This design was run with a modified .lib file in place of the original IHP SG13G2 PDK's. Gate delays, capacitances and power were changed (see the excerpt below), so these are not the results of the original IHP SG13G2. The PDK's .lef, .gds and wire RC files are unchanged.

`src/rtl/fetch_unit.sv`:
```
// ---------------------------------------------------------------------------
// fetch_unit
//   Instruction fetch/sequencer stage that sits in front of the execute stage.
//   It owns the program counter and reads instruction words from instruction
//   memory over a req/ack handshake. Each word is issued for one cycle on
//   ireg. After that the stage waits one cycle so that execute can return its
//   PSR, and then resolves BRA against that PSR. HLT stops the sequencer.
//   Unknown opcodes sequence the same way as a NOP.
//
//   Handshake: imem_req is held high and imem_addr is held stable until
//   imem_ack is seen high on a rising edge while in FETCH. imem_rdata is
//   captured on that same edge. imem_ack is ignored in every other state.
//   The same-cycle ack of a 1-cycle memory is accepted.
//
// Ports
//   clk         system clock; all state changes on the rising edge
//   reset       synchronous, active-high reset
//   start       1-cycle pulse; starts fetching at START_PC (from IDLE/HALTED)
//   imem_req    instruction read request
//   imem_addr   read address (equal to pc; stable while imem_req=1)
//   imem_ack    read data valid this cycle
//   imem_rdata  instruction word, valid together with imem_ack
//   ireg        instruction register presented to execute
//   ireg_valid  ireg is new this cycle (one cycle per instruction)
//   psr_in      PSR from execute: [0]carry [1]parity [2]even [3]neg [4]zero
//   pc          current program counter
//   halted      high while the sequencer is stopped on HLT
//   dbgState    current FSM state, for observation only
// ---------------------------------------------------------------------------
module fetch_unit #(
   parameter int              IRW      = 32,
   parameter int              PCW      = 12,
   parameter int              PSRW     = 5,
   parameter logic [PCW-1:0]  START_PC = '0,
   parameter logic [3:0]      BRA      = 4'h3,
   parameter logic [3:0]      HLT      = 4'h8
) (
   input  logic            clk,
   input  logic            reset,
   input  logic            start,
   output logic            imem_req,
   output logic [PCW-1:0]  imem_addr,
   input  logic            imem_ack,
   input  logic [IRW-1:0]  imem_rdata,
   output logic [IRW-1:0]  ireg,
   output logic            ireg_valid,
   input  logic [PSRW-1:0] psr_in,
   output logic [PCW-1:0]  pc,
   output logic            halted,
   output logic [2:0]      dbgState
);

   typedef enum logic [2:0] {
      IDLE    = 3'd0,
      FETCH   = 3'd1,
      ISSUE   = 3'd2,
      RESOLVE = 3'd3,
      HALTED  = 3'd4
   } state_t;

   state_t state;

   logic [3:0]     op;
   logic [3:0]     cc;
   logic [PCW-1:0] target;
   logic           taken;

   assign dbgState  = state;
   // pc only changes outside FETCH, so the address stays stable for the
   // whole request.
   assign imem_addr = pc;

   assign op     = ireg[IRW-1 -: 4];
   assign cc     = ireg[IRW-5 -: 4];
   assign target = ireg[PCW-1:0];

   // Branch condition decode. ireg is held through RESOLVE, so cc is valid
   // in the same cycle that psr_in reflects the issued instruction.
   always_comb begin
      taken = 1'b0;
      case (cc)
         4'd0:    taken = 1'b1;
         4'd1:    taken = psr_in[1];
         4'd2:    taken = psr_in[2];
         4'd3:    taken = psr_in[0];
         4'd4:    taken = psr_in[3];
         4'd5:    taken = psr_in[4];
         4'd6:    taken = ~psr_in[0];
         4'd7:    taken = ~psr_in[3];
         default: taken = 1'b0;
      endcase
   end

   // All outputs are registered. Each one is set on the edge that enters
   // the state it belongs to.
   always_ff @(posedge clk) begin
      if (reset) begin
         state      <= IDLE;
         pc         <= START_PC;
         ireg       <= '0;
         imem_req   <= 1'b0;
         ireg_valid <= 1'b0;
         halted     <= 1'b0;
      end else begin
         case (state)
            IDLE: begin
               if (start) begin
                  state    <= FETCH;
                  pc       <= START_PC;
                  imem_req <= 1'b1;
               end
            end
            FETCH: begin
               if (imem_ack) begin
                  ireg       <= imem_rdata;
                  pc         <= pc + PCW'(1);
                  imem_req   <= 1'b0;
                  ireg_valid <= 1'b1;
                  state      <= ISSUE;
               end
            end
            ISSUE: begin
               ireg_valid <= 1'b0;
               state      <= RESOLVE;
            end
            RESOLVE: begin
               if (op == HLT) begin
                  halted <= 1'b1;
                  state  <= HALTED;
               end else begin
                  // When the branch is not taken, pc already points at the
                  // next sequential word.
                  if (op == BRA && taken) begin
                     pc <= target;
                  end
                  imem_req <= 1'b1;
                  state    <= FETCH;
               end
            end
            HALTED: begin
               if (start) begin
                  pc       <= START_PC;
                  halted   <= 1'b0;
                  imem_req <= 1'b1;
                  state    <= FETCH;
               end
            end
            default: begin
               state      <= IDLE;
               imem_req   <= 1'b0;
               ireg_valid <= 1'b0;
               halted     <= 1'b0;
            end
         endcase
      end
   end

endmodule

```
`config.mk`:
```
export PLATFORM = ihp-sg13g2
export DESIGN_NAME = fetch_unit
export DESIGN_NICKNAME = d
export VERILOG_FILES = /design/src/rtl/fetch_unit.sv
export SDC_FILE = /design/constraint.sdc
export NUM_CORES = 1
export LEC_CHECK = 0
export ABC_CLOCK_PERIOD_IN_PS = 1600
export BUFFER_PORTS_ARGS = -buffer_cell sg13g2_buf_2
export CORE_UTILIZATION = 50
export DETAILED_ROUTE_END_ITERATION = 7
export HOLD_SLACK_MARGIN = 0.02
export LIB_FILES = /design/modified/sg13g2_stdcell_typ_1p20V_25C.lib
export PLACE_DENSITY = 0.79
export SKIP_CTS_REPAIR_TIMING = 1
export SYNTH_ARGS = -nofsm -noshare
export SYNTH_HDL_FRONTEND = slang
export SYNTH_SLANG_ARGS = --single-unit
```
`constraint.sdc`:
```
create_clock -name clk -period 1.6 [get_ports clk]
set_input_delay 0.08 -clock clk [delete_from_list [all_inputs] [get_ports clk]]
set_output_delay 0.08 -clock clk [all_outputs]
set_load 0.1 [all_outputs]
```
`ihp-sg13g2_excerpts/config.mk`:
```
# Some lines of ihp-sg13g2/config.mk
# The design's config.mk overrides what is set with ?=.
export DONT_USE_CELLS += \
sg13g2_lgcp_1 \
sg13g2_sighold \
sg13g2_slgcp_1 \
sg13g2_dfrbp_2
export IO_PLACER_V ?= Metal2
export IO_PLACER_H ?= Metal3
export MIN_ROUTING_LAYER    ?= Metal2
export MAX_ROUTING_LAYER    ?= Metal5
```
`ihp-sg13g2_excerpts/tech.lef`:
```
# Some lines of ihp-sg13g2/lef/sg13g2_tech.lef
LAYER Metal1
  TYPE ROUTING ;
  DIRECTION HORIZONTAL ;
  PITCH 0.42 ;
  WIDTH 0.16 ;
END Metal1
LAYER Metal2
  TYPE ROUTING ;
  DIRECTION VERTICAL ;
  PITCH 0.48 ;
  WIDTH 0.20 ;
END Metal2
LAYER Metal3
  TYPE ROUTING ;
  DIRECTION HORIZONTAL ;
  PITCH 0.42 ;
  WIDTH 0.20 ;
END Metal3
LAYER Metal4
  TYPE ROUTING ;
  DIRECTION VERTICAL ;
  PITCH 0.48 ;
  WIDTH 0.20 ;
END Metal4
LAYER Metal5
  TYPE ROUTING ;
  DIRECTION HORIZONTAL ;
  PITCH 0.42 ;
  WIDTH 0.20 ;
END Metal5
# Some lines of ihp-sg13g2/lef/sg13g2_stdcell.lef
SITE CoreSite
  CLASS CORE ;
  SIZE 0.48 BY 3.78 ;
END CoreSite
```
`ihp-sg13g2_excerpts/setRC.tcl`:
```
# Some lines of ihp-sg13g2/setRC.tcl
# kohm/um and pF/um, for estimates until the routed wires are extracted.
set_layer_rc -layer Metal2 -resistance 2.53519E-03 -capacitance 1.69121E-04
set_layer_rc -layer Metal3 -resistance 1.54329E-03 -capacitance 1.82832E-04
set_layer_rc -layer Metal4 -resistance 6.31424E-04 -capacitance 1.66454E-04
set_layer_rc -layer Metal5 -resistance 6.84051E-04 -capacitance 8.57431E-05
set_wire_rc -signal -resistance 2.07259E-03 -capacitance 1.73072E-04
set_wire_rc -clock -resistance 2.48603E-03 -capacitance 1.44812E-04
```
`ihp-sg13g2_excerpts/modified/cells.lib`:
```
/* Modified .lib (not the original IHP SG13G2 values) */
/* Excerpt of the modified library that the flow read. Cells: for some kinds of gate, the type with
   the most instances after synthesis (run 1). It also covers part of the worst setup path after
   layout (run 1). Delay tables are given for some arcs of that path, cut to the rows and columns
   near its slews and loads. Where several tables fit an arc's edges, the slowest sets its delay;
   tables that set no delay on this path are left out. The other tables are samples, cut to their
   first index points. Everything else is left out. */
/* /design/modified/sg13g2_stdcell_typ_1p20V_25C.lib (modified) */
library (sg13g2_stdcell_typ_1p20V_25C) {
  delay_model : table_lookup;
  capacitive_load_unit (1,pf);
  leakage_power_unit : "1pW";
  time_unit : "1ns";
  voltage_unit : "1V";
  nom_voltage : 1.2;
  power_lut_template (POWER_7x7ds1) {
    variable_1 : input_transition_time;
    variable_2 : total_output_net_capacitance;
  }
  lu_table_template (TIMING_DELAY_7x7ds1) {
    variable_1 : input_net_transition;
    variable_2 : total_output_net_capacitance;
  }
  power_lut_template (passive_POWER_7x1ds1) {
    variable_1 : input_transition_time;
  }
  cell (sg13g2_a21oi_1) {
    area : 9.072;
    cell_leakage_power : 191.177;
    pin (Y) {
      direction : "output";
      function : "!((A1*A2)+B1)";
      timing () {
        related_pin : "A1";
        timing_sense : negative_unate;
        timing_type : combinational;
        cell_rise (TIMING_DELAY_7x7ds1) {
          index_1 ("0.0186, 0.0966");
          index_2 ("0.001, 0.0234, 0.039");
          values ( \
            "0.0558231, 0.212657, 0.319796", \
            "0.0864509, 0.251283, 0.358927" \
          );
        }
      }
      internal_power () {
        related_pin : "B1";
        rise_power (POWER_7x7ds1) {
          index_1 ("0.0186, 0.0966, 0.174");
          index_2 ("0.001, 0.0234");
          values ( \
            "0.00171973, 0.00206285", \
            "0.00167415, 0.00187201", \
            "0.00179224, 0.00181331" \
          );
        }
      }
    }
    pin (A1) {
      direction : "input";
      capacitance : 0.00277281;
    }
    pin (A2) {
      direction : "input";
      capacitance : 0.00280553;
    }
    pin (B1) {
      direction : "input";
      capacitance : 0.00264803;
    }
  }
  cell (sg13g2_and2_1) {
    area : 9.072;
    cell_leakage_power : 173.389;
    pin (X) {
      direction : "output";
      function : "(A*B)";
      timing () {
        related_pin : "A";
        timing_sense : positive_unate;
        timing_type : combinational;
        cell_rise (TIMING_DELAY_7x7ds1) {
          index_1 ("0.0186, 0.0966, 0.174");
          index_2 ("0.001, 0.0234");
          values ( \
            "0.0563529, 0.11482", \
            "0.0837141, 0.143008", \
            "0.101669, 0.161666" \
          );
        }
      }
    }
    pin (A) {
      direction : "input";
      capacitance : 0.00188149;
    }
    pin (B) {
      direction : "input";
      capacitance : 0.00187673;
    }
  }
  cell (sg13g2_buf_1) {
    area : 7.2576;
    cell_leakage_power : 138.999;
    pin (X) {
      direction : "output";
      function : "A";
      timing () {
        related_pin : "A";
        timing_sense : positive_unate;
        timing_type : combinational;
        cell_rise (TIMING_DELAY_7x7ds1) {
          index_1 ("0.0186, 0.0966, 0.174, 0.3294");
          index_2 ("0.001, 0.0234");
          values ( \
            "0.0670962, 0.155675", \
            "0.112015, 0.201458", \
            "0.140114, 0.230552", \
            "0.179426, 0.27365" \
          );
        }
      }
    }
    pin (A) {
      direction : "input";
      capacitance : 0.00248973;
    }
  }
  cell (sg13g2_dfrbpq_1) {
    area : 48.9888;
    cell_leakage_power : 959.77;
    pin (Q) {
      direction : "output";
      function : "IQ";
      timing () {
        related_pin : "CLK";
        timing_sense : non_unate;
        timing_type : rising_edge;
        cell_rise (TIMING_DELAY_7x7ds1) {
          index_1 ("0.0186, 0.0966");
          index_2 ("0.0234, 0.039");
          values ( \
            "0.201616, 0.241034", \
            "0.236329, 0.275852" \
          );
        }
      }
    }
    pin (CLK) {
      direction : "input";
      capacitance : 0.00240962;
      internal_power () {
        rise_power (passive_POWER_7x1ds1) {
          index_1 ("0.0186, 0.0966, 0.174");
          values ( \
            "0.010384, 0.0100209, 0.0100457" \
          );
        }
      }
    }
    pin (D) {
      direction : "input";
      capacitance : 0.00123507;
    }
    pin (RESET_B) {
      direction : "input";
      capacitance : 0.00442539;
    }
    ff (IQ,IQN) {
      clear : "RESET_B'";
      clocked_on : "CLK";
      next_state : "D";
    }
  }
  cell (sg13g2_inv_1) {
    area : 5.4432;
    cell_leakage_power : 102.695;
    pin (Y) {
      direction : "output";
      function : "!(A)";
      timing () {
        related_pin : "A";
        timing_sense : negative_unate;
        timing_type : combinational;
        cell_rise (TIMING_DELAY_7x7ds1) {
          index_1 ("0.0186, 0.0966");
          index_2 ("0.001, 0.0234");
          values ( \
            "0.0185082, 0.0764072", \
            "0.0358501, 0.114641" \
          );
        }
      }
    }
    pin (A) {
      direction : "input";
      capacitance : 0.00260938;
    }
  }
  cell (sg13g2_mux2_1) {
    area : 18.144;
    cell_leakage_power : 339.948;
    pin (X) {
      direction : "output";
      function : "(!S*A0)+(S*A1)";
      timing () {
        related_pin : "A0";
        timing_sense : positive_unate;
        timing_type : combinational;
        cell_rise (TIMING_DELAY_7x7ds1) {
          index_1 ("0.0186, 0.0966");
          index_2 ("0.001, 0.0234");
          values ( \
            "0.0544337, 0.103091", \
            "0.0789026, 0.127789" \
          );
        }
      }
    }
    pin (A0) {
      direction : "input";
      capacitance : 0.00233566;
    }
    pin (A1) {
      direction : "input";
      capacitance : 0.00242307;
    }
    pin (S) {
      direction : "input";
      capacitance : 0.00424226;
    }
  }
  cell (sg13g2_nand2_1) {
    area : 7.2576;
    cell_leakage_power : 164.116;
    pin (Y) {
      direction : "output";
      function : "!(A*B)";
      internal_power () {
        related_pin : "B";
        rise_power (POWER_7x7ds1) {
          index_1 ("0.0186, 0.0966, 0.174");
          index_2 ("0.001, 0.0234");
          values ( \
            "0.00153452, 0.00165058", \
            "0.00141451, 0.0015435", \
            "0.00150603, 0.00149498" \
          );
        }
      }
    }
    pin (A) {
      direction : "input";
      capacitance : 0.00294365;
    }
    pin (B) {
      direction : "input";
      capacitance : 0.00303768;
    }
  }
  cell (sg13g2_nand4_1) {
    area : 10.8864;
    pin (Y) {
      direction : "output";
      function : "!(A*B*C*D)";
      timing () {
        related_pin : "D";
        timing_sense : negative_unate;
        timing_type : combinational;
        cell_fall (TIMING_DELAY_7x7ds1) {
          index_1 ("0.0186, 0.0966");
          index_2 ("0.001, 0.0234");
          values ( \
            "0.0879337, 0.276543", \
            "0.115322, 0.307384" \
          );
        }
      }
    }
    pin (A) {
      direction : "input";
      capacitance : 0.00292845;
    }
    pin (B) {
      direction : "input";
      capacitance : 0.00307055;
    }
    pin (C) {
      direction : "input";
      capacitance : 0.00308965;
    }
    pin (D) {
      direction : "input";
      capacitance : 0.00305933;
    }
  }
  cell (sg13g2_nor2_1) {
    area : 7.2576;
    cell_leakage_power : 116.093;
    pin (Y) {
      direction : "output";
      function : "!(A+B)";
      timing () {
        related_pin : "A";
        timing_sense : negative_unate;
        timing_type : combinational;
        cell_rise (TIMING_DELAY_7x7ds1) {
          index_1 ("0.0186, 0.0966");
          index_2 ("0.001, 0.0234");
          values ( \
            "0.0432063, 0.178105", \
            "0.0675789, 0.210161" \
          );
        }
      }
    }
    pin (A) {
      direction : "input";
      capacitance : 0.00346638;
    }
    pin (B) {
      direction : "input";
      capacitance : 0.00332773;
    }
  }
  cell (sg13g2_o21ai_1) {
    area : 9.072;
    cell_leakage_power : 173.497;
    pin (Y) {
      direction : "output";
      function : "!((A1+A2)*B1)";
      timing () {
        related_pin : "A2";
        timing_sense : negative_unate;
        timing_type : combinational;
        cell_rise (TIMING_DELAY_7x7ds1) {
          index_1 ("0.0186, 0.0966");
          index_2 ("0.001, 0.0234");
          values ( \
            "0.0450325, 0.1666", \
            "0.067681, 0.194034" \
          );
        }
      }
      timing () {
        related_pin : "B1";
        timing_sense : negative_unate;
        timing_type : combinational;
        when : "(!A1 * A2)";
        cell_rise (TIMING_DELAY_7x7ds1) {
          index_1 ("0.0186, 0.0966, 0.174");
          index_2 ("0.001, 0.0234");
          values ( \
            "0.0201827, 0.0799745", \
            "0.0384938, 0.113387", \
            "0.0481345, 0.141257" \
          );
        }
      }
    }
    pin (A1) {
      direction : "input";
      capacitance : 0.00343898;
    }
    pin (A2) {
      direction : "input";
      capacitance : 0.00340741;
    }
    pin (B1) {
      direction : "input";
      capacitance : 0.00327382;
    }
  }
  cell (sg13g2_or4_1) {
    area : 14.5152;
    cell_leakage_power : 139.002;
    pin (X) {
      direction : "output";
      function : "(A+B+C+D)";
      timing () {
        related_pin : "C";
        timing_sense : positive_unate;
        timing_type : combinational;
        cell_fall (TIMING_DELAY_7x7ds1) {
          index_1 ("0.0966, 0.174, 0.3294, 0.6408");
          index_2 ("0.001, 0.0234, 0.039");
          values ( \
            "0.159248, 0.231689, 0.266237", \
            "0.176982, 0.250131, 0.284722", \
            "0.205199, 0.280823, 0.315967", \
            "0.24669, 0.326996, 0.363137" \
          );
        }
      }
    }
    pin (A) {
      direction : "input";
      capacitance : 0.00295015;
    }
    pin (B) {
      direction : "input";
      capacitance : 0.00284675;
    }
    pin (C) {
      direction : "input";
      capacitance : 0.0028094;
    }
    pin (D) {
      direction : "input";
      capacitance : 0.00271581;
    }
  }
  cell (sg13g2_tiehi) {
    area : 7.2576;
    cell_leakage_power : 78.9699;
    pin (L_HI) {
      direction : "output";
      function : "1";
    }
  }
  cell (sg13g2_xnor2_1) {
    area : 14.5152;
    cell_leakage_power : 202.558;
    pin (Y) {
      direction : "output";
      function : "!(A^B)";
      timing () {
        related_pin : "A";
        timing_sense : non_unate;
        timing_type : combinational;
        cell_rise (TIMING_DELAY_7x7ds1) {
          index_1 ("0.0186, 0.0966, 0.174");
          index_2 ("0.001, 0.0234");
          values ( \
            "0.042429, 0.145404", \
            "0.0639115, 0.170495", \
            "0.0772568, 0.192166" \
          );
        }
      }
    }
    pin (A) {
      direction : "input";
      capacitance : 0.00489096;
    }
    pin (B) {
      direction : "input";
      capacitance : 0.00442683;
    }
  }
}
```
# results with the modified .lib
Word level (Yosys, flattened, before mapping)
Index checks and enable logic that the tools add are counted.
- add/subtract/negate cells: 1
- equality and inequality tests: 19
- muxes and demuxes: 19
- bitwise operators: 5
- reductions and logical operators: 13
- operators with widths (operator ; count):
    2-to-1 mux 12 bit ; 4
    one-hot mux 12 bit (3 select lines) ; 1
    equality test 4 x 3 -> 1 bit, second input constant ; 4
    adder 12 x 1 -> 12 bit, second input constant ; 1
    equality test 4 x 2 -> 1 bit, second input constant ; 3
    one-hot mux 3 bit (4 select lines) ; 1
    inequality test 2 bit, second input constant ; 5
    2-to-1 mux 3 bit ; 3
    one-hot mux 1 bit (8 select lines) ; 1
    equality test 3 x 2 -> 1 bit, second input constant ; 2
    2-to-1 mux 1 bit ; 6
    AND reduction 2 bit ; 3
    OR reduction 3 bit ; 2
    NOT 1 bit ; 5
    AND reduction 5 bit ; 1
    equality test 4 x 1 -> 1 bit, second input constant ; 1
    equality test 4 bit, second input constant ; 1
    zero test 4 bit ; 1
    one-hot mux 1 bit (4 select lines) ; 1
    AND reduction 4 bit ; 1
    equality test 3 x 1 -> 1 bit, second input constant ; 1
    equality test 3 bit, second input constant ; 1
    zero test 3 bit ; 1
    one-hot mux 1 bit (3 select lines) ; 1
    6 further kinds ; 6
- register bits after elaboration: 50
- bits of input ports: 41
- output and inout bits: 62
- logic and storage cells: 63

Logic depth before layout (Yosys ltp)
Gate-level depths: netlist (run 1).
- depth in word-level cells: 6
- depth in mapped cells: 8
- gate-level depth less buffers: 5

Worst setup path before layout (run 1)
OpenSTA, ideal clock, no wires.
- kind: register to register
- from: reg state[1] (netlist: dbgState[1])
- to: reg pc[2] (netlist: imem_addr[2])
- library setup time: 0.120 ns
- data arrival time: 1.494 ns
- data required time: 1.480 ns
- path slack: -0.014 ns
- cell stages (with the launch flop): 9
- buffers on the path: 3
- period minus slack after synthesis: 1.614 ns
- cell sequence: dfrbpq_1 > buf_8 > nor2_2 > a22oi_1 > nand4_1 > buf_4 > buf_16 > o21ai_1 > a21oi_1
- word-level cells in the longest chain between the ends: 4
- elaborated cells on any way between the ends: 12
- classes of those cells: 7 x eq/ne; 1 x mux; 4 x reduce/logical
- ends and longest elaborated chain (what ; RTL line ; text):
    from (decl) ; 61 ; state_t state;
    from (signal assigned) ; 98 ; state <= IDLE;
    from (signal assigned) ; 108 ; state <= FETCH;
    from (signal assigned) ; 119 ; state <= ISSUE;
    equality test 3 bit or zero test 3 bit (tied branches) ; 105 ; case (state)
    OR reduction 2 bit (no line) ; - ;
    inequality test 2 x 1 -> 1 bit (no line) or nonzero test 3 bit (tied branches) ; - ;
    AND reduction 5 bit (no line) ; - ;
    to (signal assigned) ; 116 ; pc <= pc + PCW'(1);
    to (signal assigned) ; 134 ; pc <= target;
    to (decl) ; 48 ; output logic [PCW-1:0] pc,
Parallel ways exist; a longest one is shown, timed or not.
A chain may end at the register's enable or synchronous reset.

Worst setup path in the final report (run 1)
- from: reg state[0] (netlist: dbgState[0])
- to: reg pc[5] (netlist: imem_addr[5])
Same word-level chain as after synthesis.

Use of the excerpt's cells after synthesis (run 1)
- cells by type (cell type ; count ; area (sq um)):
    nand2_1 ; 81 ; 587.9
    dfrbpq_1 ; 50 ; 2449.4
    a21oi_1 ; 43 ; 390.1
    o21ai_1 ; 20 ; 181.4
    buf_1 ; 19 ; 137.9
    nor2_1 ; 13 ; 94.3
    nand4_1 ; 11 ; 119.8
    and2_1 ; 8 ; 72.6
    inv_1 ; 7 ; 38.1
    or4_1 ; 3 ; 43.5
    xnor2_1 ; 3 ; 43.5
    mux2_1 ; 1 ; 18.1
    tiehi ; 1 ; 7.3
    types not in the excerpt (21) ; 81 ; 1019.4
    total ; 341 ; 5203.4

Slew, load and delay along the final worst setup path (run 1)
Extracted parasitics: loads include the wires, and delays are computed at the effective capacitance, not at the whole load.
- kind: register to register
- clock arrival at the launching flip-flop: 0.3314 ns
- arc by arc (cell type ; arc ; edges ; wire delay to the input (ns) ; slew at the input (ns) ; fanout ; load (pF) ; cell delay (ns) ; output arrival (ns)):
    dfrbpq_1 ; CLK to Q ; rise to rise ; 0.0000 ; 0.0688 ; 7 ; 0.0293 ; 0.2386 ; 0.5700
    buf_1 ; A to X ; rise to rise ; 0.0005 ; 0.1132 ; 4 ; 0.0153 ; 0.1753 ; 0.7458
    nand2_1 ; A to Y ; rise to fall ; 0.0001 ; 0.0968 ; 1 ; 0.0039 ; 0.0714 ; 0.8173
    o21ai_1 ; A2 to Y ; fall to rise ; 0.0000 ; 0.0503 ; 2 ; 0.0070 ; 0.0870 ; 0.9044
    nand4_1 ; D to Y ; rise to fall ; 0.0001 ; 0.0803 ; 3 ; 0.0163 ; 0.2401 ; 1.1445
    buf_1 ; A to X ; fall to fall ; 0.0002 ; 0.2252 ; 8 ; 0.0598 ; 0.3438 ; 1.4885
    or4_1 ; C to X ; fall to fall ; 0.0011 ; 0.2562 ; 1 ; 0.0040 ; 0.2018 ; 1.6915
    o21ai_1 ; B1 to Y ; fall to rise ; 0.0000 ; 0.0396 ; 1 ; 0.0017 ; 0.0271 ; 1.7186
- data arrival time: 1.7186 ns
- data required time: 1.8215 ns
- path slack: 0.1029 ns

# results with the modified .lib
==> impl_metrics.env, run 1 <==
export IMPL_slowest_stage="buf_1"
export IMPL_clk_latency_ps=330
export IMPL_hpwl_um=9130
export IMPL_die_x_um=137
export IMPL_syn_area_um2=5200
export IMPL_p_leak_nw=315
export IMPL_clock_sinks=50
export IMPL_p_per_area_nw_per_um2=391
export IMPL_swShare_pct=28.4
export IMPL_power_frac_seq_pct=61.5
export IMPL_path_clk_slew_ps=70
export IMPL_io_pins=103
export IMPL_synthCells=341
export IMPL_finalSetupViolCount=0
export IMPL_fin_setup_tns_ps=0
export IMPL_drc_errors=0
export IMPL_fin_crit_ps=1500
export IMPL_path_cells="buf_1 -> nand2_1 -> o21ai_1 -> nand4_1 -> buf_1 -> or4_1 -> o21ai_1"
export IMPL_slowest_delay_ps=340
export IMPL_cp_top_family="buffers and inverters"
export IMPL_peakVddDrop_v=0.00500
export IMPL_initial_core_util_pct=52.3
export IMPL_grt_ovfl_total=0
export IMPL_power_w=0.00275
export IMPL_cts_buffers=9
export IMPL_end_kind="register"
export IMPL_ant_nets=0
export IMPL_synth_area_per_cell_um2=15.3
export IMPL_timing_fmax_mhz=668
export IMPL_power_frac_comb_pct=22.2
export IMPL_final_cells=539
export IMPL_num_nets_final=576
export IMPL_status="finished, final reports clean"
export IMPL_taps=0
export IMPL_intPower_w=0.00197
export IMPL_worst_clock_skew_ps=5.62
export IMPL_core_um2=9950
export IMPL_clock_path_buffers=2
export IMPL_antenna_found_initial=0
export IMPL_die_area_um2=18800
export IMPL_routed_wl_um=12400
export IMPL_port_buffers=102
export IMPL_slew_headroom_pct=86.7
export IMPL_ys_flop_type="dfrbpq_1"
export IMPL_seq_area_frac_synth_pct=47.1
export IMPL_ys_ff_latch=50
export IMPL_drv_fanout=0
export IMPL_cts_max_level=3
export IMPL_routed_via_density=5.52
export IMPL_path_class="reg2reg"
export IMPL_cts_tree="done"
export IMPL_fillCellCount=497
export IMPL_grt_pass1_vias=2830
export IMPL_vias=2975
export IMPL_drv_cap=0
export IMPL_arrival_ps=1720
export IMPL_worstPathRequired_ps=1820
export IMPL_synth_cell_type_count=34
export IMPL_p_sw_w=0.000782
export IMPL_ys_warn_count=1
export IMPL_pwr_share_clk_pct=16.3
export IMPL_start_kind="register"
export IMPL_drt_pass1_iter_count=4
export IMPL_syn2layout_area_growth_pct=35.0
export IMPL_placedCellCount=492
export IMPL_final_hold_viol_count=0
export IMPL_drive_above_1_share_pct=23.6
export IMPL_gp_congestion=0.559
export IMPL_post_drt_wl_per_cell_um=23.0
export IMPL_antenna_cells=0
export IMPL_grt_pass1_wl_um=17700
export IMPL_drt_iter0_markers=212
export IMPL_critPathBufInv=2
export IMPL_gr_usage_all_layers_pct=8.17
export IMPL_min_path_type="in2reg"
export IMPL_fin_crit_sh_pct=93.6
export IMPL_cts_root_buf="buf_4"
export IMPL_drv_slew=0
export IMPL_cp_max_fo=8
export IMPL_grt_max_degree=9
export IMPL_worst_pin_slew_ps=335
export IMPL_rows=26
export IMPL_die_y_um=137
export IMPL_rsz0062_at_grt="false"
==> final timing paths <==
kind	to	depth (start not counted)	from	slack, ps
min reg2reg	ireg[21]$_SDFFE_PP0P_	2	ireg[21]$_SDFFE_PP0P_	300
max reg2reg	imem_addr[5]$_SDFFE_PP0P_	7	dbgState[0]$_SDFFE_PP0P_	100
max	imem_addr[5]$_SDFFE_PP0P_	7	dbgState[0]$_SDFFE_PP0P_	100
min	imem_addr[10]$_SDFFE_PP0P_	4	reset	50
==> flip-flops by register name, indices dropped and copies added, names as in the netlist <==
name,cells
dbgState,3
halted,1
imem_addr,12
imem_req,1
ireg,32
ireg_valid,1
==> worst register-to-register path: stages (launching register included) <==
cell and delay [ps]:
dfrbpq_1 240, buf_1 180, nand2_1 70, o21ai_1 90, nand4_1 240, buf_1 340, or4_1 200, o21ai_1 30
==> synth_stat cells (7+ instances only) <==
cell / count / area (um2)
a21oi_1: 43 / 390
a22oi_1: 9 / 97.6
and2_1: 8 / 72.6
buf_1: 19 / 138
buf_2: 7 / 63.5
dfrbpq_1: 50 / 2450
inv_1: 7 / 38.1
nand2_1: 81 / 588
nand2b_1: 7 / 63.5
nand4_1: 11 / 120
nor2_1: 13 / 94.3
nor3_2: 8 / 131
o21ai_1: 20 / 181
==> per-stage QoR <==
step	area [um2]	setup slack (ps)	utilization, %	hold WS, ps
4_1_cts	6500	123	65.3	-69.3
3_3_place_gp	6330	209	63.6	277
6_report	7030	103	70.6	53.5
2_1_floorplan	5560	125	-	191
5_1_grt	7030	4.72	70.6	46.5
3_5_place_dp	6330	150	63.6	281
==> area by class of cell <==
type	instances	area [um2]	share of cell area [%]
tie cells	50	363	5.17
flip-flops and latches	50	2450	34.9
clock buffers	15	174	2.48
repair buffers	169	1710	24.3
multi-input cells	248	2290	32.6
inverters	7	38.1	0.542
==> layer usage <==
layer / GRT usage, % / up-vias / wire length [um]
Metal2: 20.6 / 1340 / 6770
Metal4: 0.220 / 0 / 498
Metal1: - / 1538 / -
Metal3: 12.8 / 97 / 5140
Metal5: 0 / - / 0
==> cells by family (layout without fill, tap and decap cells) <==
kind of cell              count (synthesis)  after routing  synth area share, %
AOI/OAI and AO/OA                        76             76                 13.9
and+or+nand+nor                         168            168                 28.9
DFF                                      50             50                 47.1
muxes                                     1              1                0.349
other                                     1             50                0.139
buffers and inverters                    42            191                 8.75
xor gates and xnor gates                  3              3                0.837
==> power groups by stage <==
| stage | clock (W) | combinational (W) | sequential (W) |
|---|---|---|---|
| 2_1_floorplan | 0 | 0.000262 | 0.00192 |
| 3_3_place_gp | 0 | 0.000556 | 0.00172 |
| 3_5_place_dp | 0 | 0.000564 | 0.00172 |
| 4_1_cts | 0.000456 | 0.000565 | 0.00169 |
| 5_1_grt | 0.000506 | 0.000652 | 0.00169 |
| 6_report | 0.000447 | 0.000610 | 0.00169 |
==> cell usage in the layout, fill, tap and decap left out, types with 4 or more instances in the layout <==
master | synthesis | final
dfrbpq_1 | 50 | 49
inv_1 | 7 | 7
buf_2 | 7 | 105
nor3_2 | 8 | 8
and4_1 | 4 | 4
nor3_1 | 5 | 5
nor2_1 | 13 | 13
buf_4 | 2 | 9
tiehi | 1 | 50
and2_1 | 8 | 8
a22oi_1 | 9 | 9
nand2_1 | 81 | 81
dlygate4sd3_1 | 0 | 32
buf_1 | 19 | 38
nand3_1 | 6 | 6
a21oi_1 | 43 | 43
nand4_1 | 11 | 11
nand2b_1 | 7 | 7
nor2b_1 | 6 | 6
o21ai_1 | 20 | 20
Note: power is estimated with default switching activity, not from simulation.
==> run 2, diff against run 1 <==
--- a/config.mk
+++ b/config.mk
@@ -11,7 +11,7 @@
 export DETAILED_ROUTE_END_ITERATION = 7
 export HOLD_SLACK_MARGIN = 0.02
 export LIB_FILES = /design/modified/sg13g2_stdcell_typ_1p20V_25C.lib
-export PLACE_DENSITY = 0.79
+export PLACE_DENSITY = 0.85
 export SKIP_CTS_REPAIR_TIMING = 1
 export SYNTH_ARGS = -nofsm -noshare
 export SYNTH_HDL_FRONTEND = slang
# results with the modified .lib
==> impl_metrics.env, run 2 (synthesis results as in run 1) <==
export IMPL_post_drt_wl_per_cell_um=23.5
export IMPL_min_path_cells=4
export IMPL_fillCellCount=466
export IMPL_ff2ff_setup_slack_ps=100
export IMPL_power_frac_seq_pct=61.5
export IMPL_start_kind="register"
export IMPL_drv_fanout=0
export IMPL_path_class="reg2reg"
export IMPL_layout_commonest_cell="buf_2"
export IMPL_drt_iter0_markers=242
export IMPL_taps=0
export IMPL_rows=26
export IMPL_die_area_um2=18800
export IMPL_grt_pass1_wl_um=17400
export IMPL_die_x_um=137
export IMPL_drv_cap=0
export IMPL_cts_max_level=3
export IMPL_slowest_delay_ps=280
export IMPL_path_clk_slew_ps=60
export IMPL_ant_nets=0
export IMPL_reg2reg_to="imem_addr[3]$_SDFFE_PP0P_"
export IMPL_clk_latency_ps=340
export IMPL_drv_slew=0
export IMPL_p_leak_nw=322
export IMPL_arrival_ps=1710
export IMPL_clock_path_buffers=2
export IMPL_intPower_w=0.00198
export IMPL_regArea_um2=2450
export IMPL_critPathBufInv=2
export IMPL_syn2layout_area_growth_pct=35.6
export IMPL_worstHoldEndpoint="dbgState[1]$_SDFFE_PP0P_"
export IMPL_cts_buffers=9
export IMPL_path_cells="buf_1 -> nand3b_1 -> a21oi_1 -> and4_1 -> buf_2 -> or3_1 -> a21oi_1"
export IMPL_ff2ff_path_depth=7
export IMPL_power_frac_comb_pct=22.5
export IMPL_drc_errors=0
export IMPL_core_um2=9950
export IMPL_drive_above_1_share_pct=23.7
export IMPL_power_w=0.00276
export IMPL_port_buffers=102
export IMPL_peakVddDrop_v=0.00556
export IMPL_worstPathRequired_ps=1820
export IMPL_swShare_pct=28.3
export IMPL_gr_usage_all_layers_pct=8.00
export IMPL_vias=3039
export IMPL_initial_core_util_pct=52.3
export IMPL_routed_wl_um=12700
export IMPL_antenna_found_initial=0
export IMPL_antenna_cells=0
export IMPL_layout_setup_ws_ps=102
export IMPL_largest_register_ffs=32
export IMPL_final_hold_viol_count=0
export IMPL_worst_clock_skew_ps=14.3
export IMPL_gp_congestion=0.593
export IMPL_cp_common_cell="a21oi_1"
export IMPL_grt_max_degree=9
export IMPL_cts_tree="done"
export IMPL_whs_ps=115
export IMPL_num_nets_final=577
export IMPL_die_y_um=137
export IMPL_clock_sinks=50
export IMPL_worst_r2r_startpoint="dbgState[1]$_SDFFE_PP0P_"
export IMPL_drt_pass1_iter_count=4
export IMPL_io_pins=103
export IMPL_hp_start="imem_ack"
export IMPL_cp_top_family="simple AND/OR/NAND/NOR gates"
export IMPL_layout_cells_most_common_list="buf_2 (104), nand2_1 (81), tiehi (50)"
export IMPL_grt_ovfl_total=0
export IMPL_pwr_share_clk_pct=16.0
export IMPL_dpl_worst_slack_ps=129
export IMPL_fin_crit_ps=1500
export IMPL_grt_pass1_vias=2692
export IMPL_finalSetupViolCount=0
export IMPL_multi_input_area_um2=2290
export IMPL_p_sw_w=0.000779
export IMPL_p_per_area_nw_per_um2=391
export IMPL_slowest_stage="and4_1"
export IMPL_slew_headroom_pct=83.0
export IMPL_fin_util_pct=70.9
export IMPL_routed_via_density=5.63
export IMPL_cts_root_buf="buf_4"
export IMPL_hpwl_um=9280
export IMPL_end_kind="register"
export IMPL_min_path_type="in2reg"
export IMPL_timing_fmax_mhz=668
export IMPL_worst_pin_slew_ps=427
export IMPL_fin_crit_sh_pct=93.6
export IMPL_regMostFlops="ireg"
export IMPL_cp_max_fo=8
export IMPL_status="finished, final reports clean"
## run 2: cell types whose count changed in the layout (fill, tap and decap cells not counted), sizes merged
cell | previous run | this run
dlygate4sd3 | 32 | 33
## run 2: layer usage
metal   global-route usage (%)  vias up  routed length, um
Metal5                       0        -                  0
Metal4                   0.122        0                878
Metal3                    12.1      137               5110
Metal2                    20.9     1364               6710
Metal1                       -     1538                  -
## run 2: through the flow
step | setup TNS (ps) | cells | instance area (um2)
floorplan | 0 | 390 | 5560
global placement | 0 | 490 | 6320
detailed placement | 0 | 490 | 6320
CTS | 0 | 505 | 6490
global route | -29.7 | 540 | 7050
finish | 0 | 540 | 7050
## run 2: power groups by stage
stage,Combinational [W],Clock (W),Sequential [W]
detailed placement,0.000564,0,0.00173
global route,0.000662,0.000497,0.00170
finish,0.000621,0.000440,0.00169
CTS,0.000566,0.000451,0.00169
global placement,0.000557,0,0.00172
floorplan,0.000262,0,0.00192
## run 2: how the worst max path moves through the flow
| stage | from | endpoint | slack (ps) | depth (start not counted) |
|---|---|---|---|---|
| after global routing | dbgState[0]$_SDFFE_PP0P_ | ireg[3]$_SDFFE_PP0P_ | -20 | 7 |
| after floorplan | dbgState[0]$_SDFFE_PP0P_ | imem_addr[2]$_SDFFE_PP0P_ | 130 | 7 |
| final | dbgState[1]$_SDFFE_PP0P_ | imem_addr[3]$_SDFFE_PP0P_ | 100 | 7 |
| after detailed placement | dbgState[1]$_SDFFE_PP0P_ | imem_addr[3]$_SDFFE_PP0P_ | 130 | 7 |
| after global placement | dbgState[1]$_SDFFE_PP0P_ | imem_addr[3]$_SDFFE_PP0P_ | 190 | 7 |
| after CTS | dbgState[1]$_SDFFE_PP0P_ | imem_addr[3]$_SDFFE_PP0P_ | 110 | 6 |
## run 2: layout make-up
| cell class | count | share of cell area [%] |
|---|---|---|
| inverters | 7 | 0.540 |
| clock buffers | 15 | 2.47 |
| flip-flops and latches | 50 | 34.7 |
| tie cells | 50 | 5.14 |
| multi-input cells | 248 | 32.5 |
| repair buffers | 170 | 24.6 |
## run 2: worst reg2reg max path: stages, from the launching register on
cell and delay, ps:
dfrbpq_2 230, buf_1 190, nand3b_1 130, a21oi_1 130, and4_1 280, buf_2 260, or3_1 110, a21oi_1 70
==> run 3, diff against run 2 <==
--- a/config.mk
+++ b/config.mk
@@ -9,6 +9,7 @@
 export BUFFER_PORTS_ARGS = -buffer_cell sg13g2_buf_2
 export CORE_UTILIZATION = 50
 export DETAILED_ROUTE_END_ITERATION = 7
+export GPL_TIMING_DRIVEN = 0
 export HOLD_SLACK_MARGIN = 0.02
 export LIB_FILES = /design/modified/sg13g2_stdcell_typ_1p20V_25C.lib
 export PLACE_DENSITY = 0.85
# results with the modified .lib
==> impl_metrics.env, run 3 (synthesis results as in run 1) <==
export IMPL_whs_ps=89.3
export IMPL_clk_latency_ps=340
export IMPL_fin_area_um2=7520
export IMPL_syn2layout_area_growth_pct=44.5
export IMPL_routed_via_density=5.69
export IMPL_slew_headroom_pct=87.0
export IMPL_p_leak_nw=292
export IMPL_fillCellCount=455
export IMPL_cts_max_level=3
export IMPL_die_y_um=137
export IMPL_grt_pass1_wl_um=19600
export IMPL_worstPathRequired_ps=1820
export IMPL_layout_commonest_cell="buf_2"
export IMPL_arrival_ps=1740
export IMPL_drv_cap=0
export IMPL_cts_tree="done"
export IMPL_slowest_stage="dfrbpq_2"
export IMPL_clock_path_buffers=2
export IMPL_ant_nets=0
export IMPL_worst_pin_slew_ps=325
export IMPL_peakVddDrop_v=0.00454
export IMPL_start_kind="register"
export IMPL_power_w=0.00286
export IMPL_drv_slew=0
export IMPL_rows=26
export IMPL_multi_input_area_um2=2300
export IMPL_p_per_area_nw_per_um2=380
export IMPL_drv_fanout=0
export IMPL_min_path_type="in2reg"
export IMPL_cts_root_buf="buf_4"
export IMPL_initial_core_util_pct=52.3
export IMPL_place_area_um2=6620
export IMPL_cts_buffers=9
export IMPL_timing_fmax_mhz=658
export IMPL_clock_sinks=50
export IMPL_cp_max_fo=8
export IMPL_io_pins=103
export IMPL_regMostFlops="ireg"
export IMPL_routed_wl_um=14400
export IMPL_fin_crit_ps=1520
export IMPL_hpwl_um=10300
export IMPL_drt_pass1_iter_count=4
export IMPL_path_cells="buf_8 -> buf_8 -> nand2b_2 -> nor2_2 -> and2_1 -> buf_8 -> buf_8 -> buf_2 -> nand2_1 -> a21oi_1"
export IMPL_gp_congestion=0.560
export IMPL_core_um2=9950
export IMPL_finalSetupViolCount=0
export IMPL_vias=3223
export IMPL_final_hold_viol_count=0
export IMPL_grt_pass1_vias=2893
export IMPL_drc_errors=0
export IMPL_drt_iter0_markers=323
export IMPL_post_drt_wl_per_cell_um=25.4
export IMPL_die_x_um=137
export IMPL_antenna_cells=0
export IMPL_slowest_delay_ps=190
export IMPL_die_area_um2=18800
export IMPL_regArea_um2=2450
export IMPL_cp_common_cell="buf_8"
export IMPL_gr_usage_all_layers_pct=9.17
export IMPL_path_clk_slew_ps=60
export IMPL_grt_ovfl_total=0
export IMPL_num_nets_final=603
export IMPL_path_class="reg2reg"
export IMPL_fin_setup_tns_ps=0
export IMPL_grt_max_degree=9
export IMPL_layout_cells_most_common_list="buf_2 (110), nand2_1 (81), tiehi (50)"
export IMPL_wl_metal2_um=7790
export IMPL_drive_above_1_share_pct=26.9
export IMPL_wl_metal4_um=961
export IMPL_wl_metal3_um=5630
export IMPL_end_kind="register"
export IMPL_taps=0
export IMPL_port_buffers=101
export IMPL_layout_setup_ws_ps=79.8
export IMPL_largest_register_ffs=32
export IMPL_status="finished, final reports clean"
export IMPL_fin_crit_sh_pct=95.0
export IMPL_dpl_worst_slack_ps=-327
export IMPL_antenna_found_initial=0
export IMPL_worst_clock_skew_ps=10.7
run 3: changes by cell type in the layout (fill, tap and decap cells not counted):
cell,delta
buf_8,+13
buf_1,+6
buf_2,+6
dfrbpq_1,-2
dfrbpq_2,+2
a21oi_1,-1
a21oi_2,+1
buf_16,+1
nand2b_1,-1
nand2b_2,+1
run 3: critical path: cells and delay by family (launching register included):
kind	cells	cell delay, ps
buf+inv	5	610
simple gates	4	530
flops	1	190
compound gates	1	80
run 3: path summary, 6_finish.rpt:
check,start,endpoint,slack [ps],depth (start not counted)
worst max-delay path,dbgState[1]$_SDFFE_PP0P_,ireg[13]$_SDFFE_PP0P_,80,10
worst max register to register,dbgState[1]$_SDFFE_PP0P_,ireg[13]$_SDFFE_PP0P_,80,10
worst min register to register,halted$_SDFFE_PP0P_,halted$_SDFFE_PP0P_,300,2
worst min-delay path,imem_ack,dbgState[1]$_SDFFE_PP0P_,90,4
run 3: area by class of cell:
type                    count  area share (%)
inverters                   7           0.507
repair buffers            161            23.2
flip-flops and latches     50            32.6
clock buffers              15            2.32
multi-input cells         248            30.6
tie cells                  50            4.83
plain buffers              35            5.86
run 3: per-layer routing:
layer / up-vias / track usage (%) / share of wire [%]
Metal1: 1591 / - / -
Metal3: 162 / 13.5 / 39
Metal4: 0 / 0 / 6.7
Metal2: 1470 / 24.7 / 54
Metal5: - / 0 / 0
run 3: power by group:
part / internal [W] / switching [W] / total, W
combinational: 0.000208 / 0.000505 / 0.000713
sequential: 0.00165 / 0.0000394 / 0.00169
clock: 0.000171 / 0.000281 / 0.000452
run 3: per-stage QoR:
stage | std cells | utilization [%]
detailed placement | 510 | 66.5
global route | 566 | 75.5
global placement | 491 | 65.1
floorplan | 390 | -
CTS | 525 | 68.2
finish | 566 | 75.5
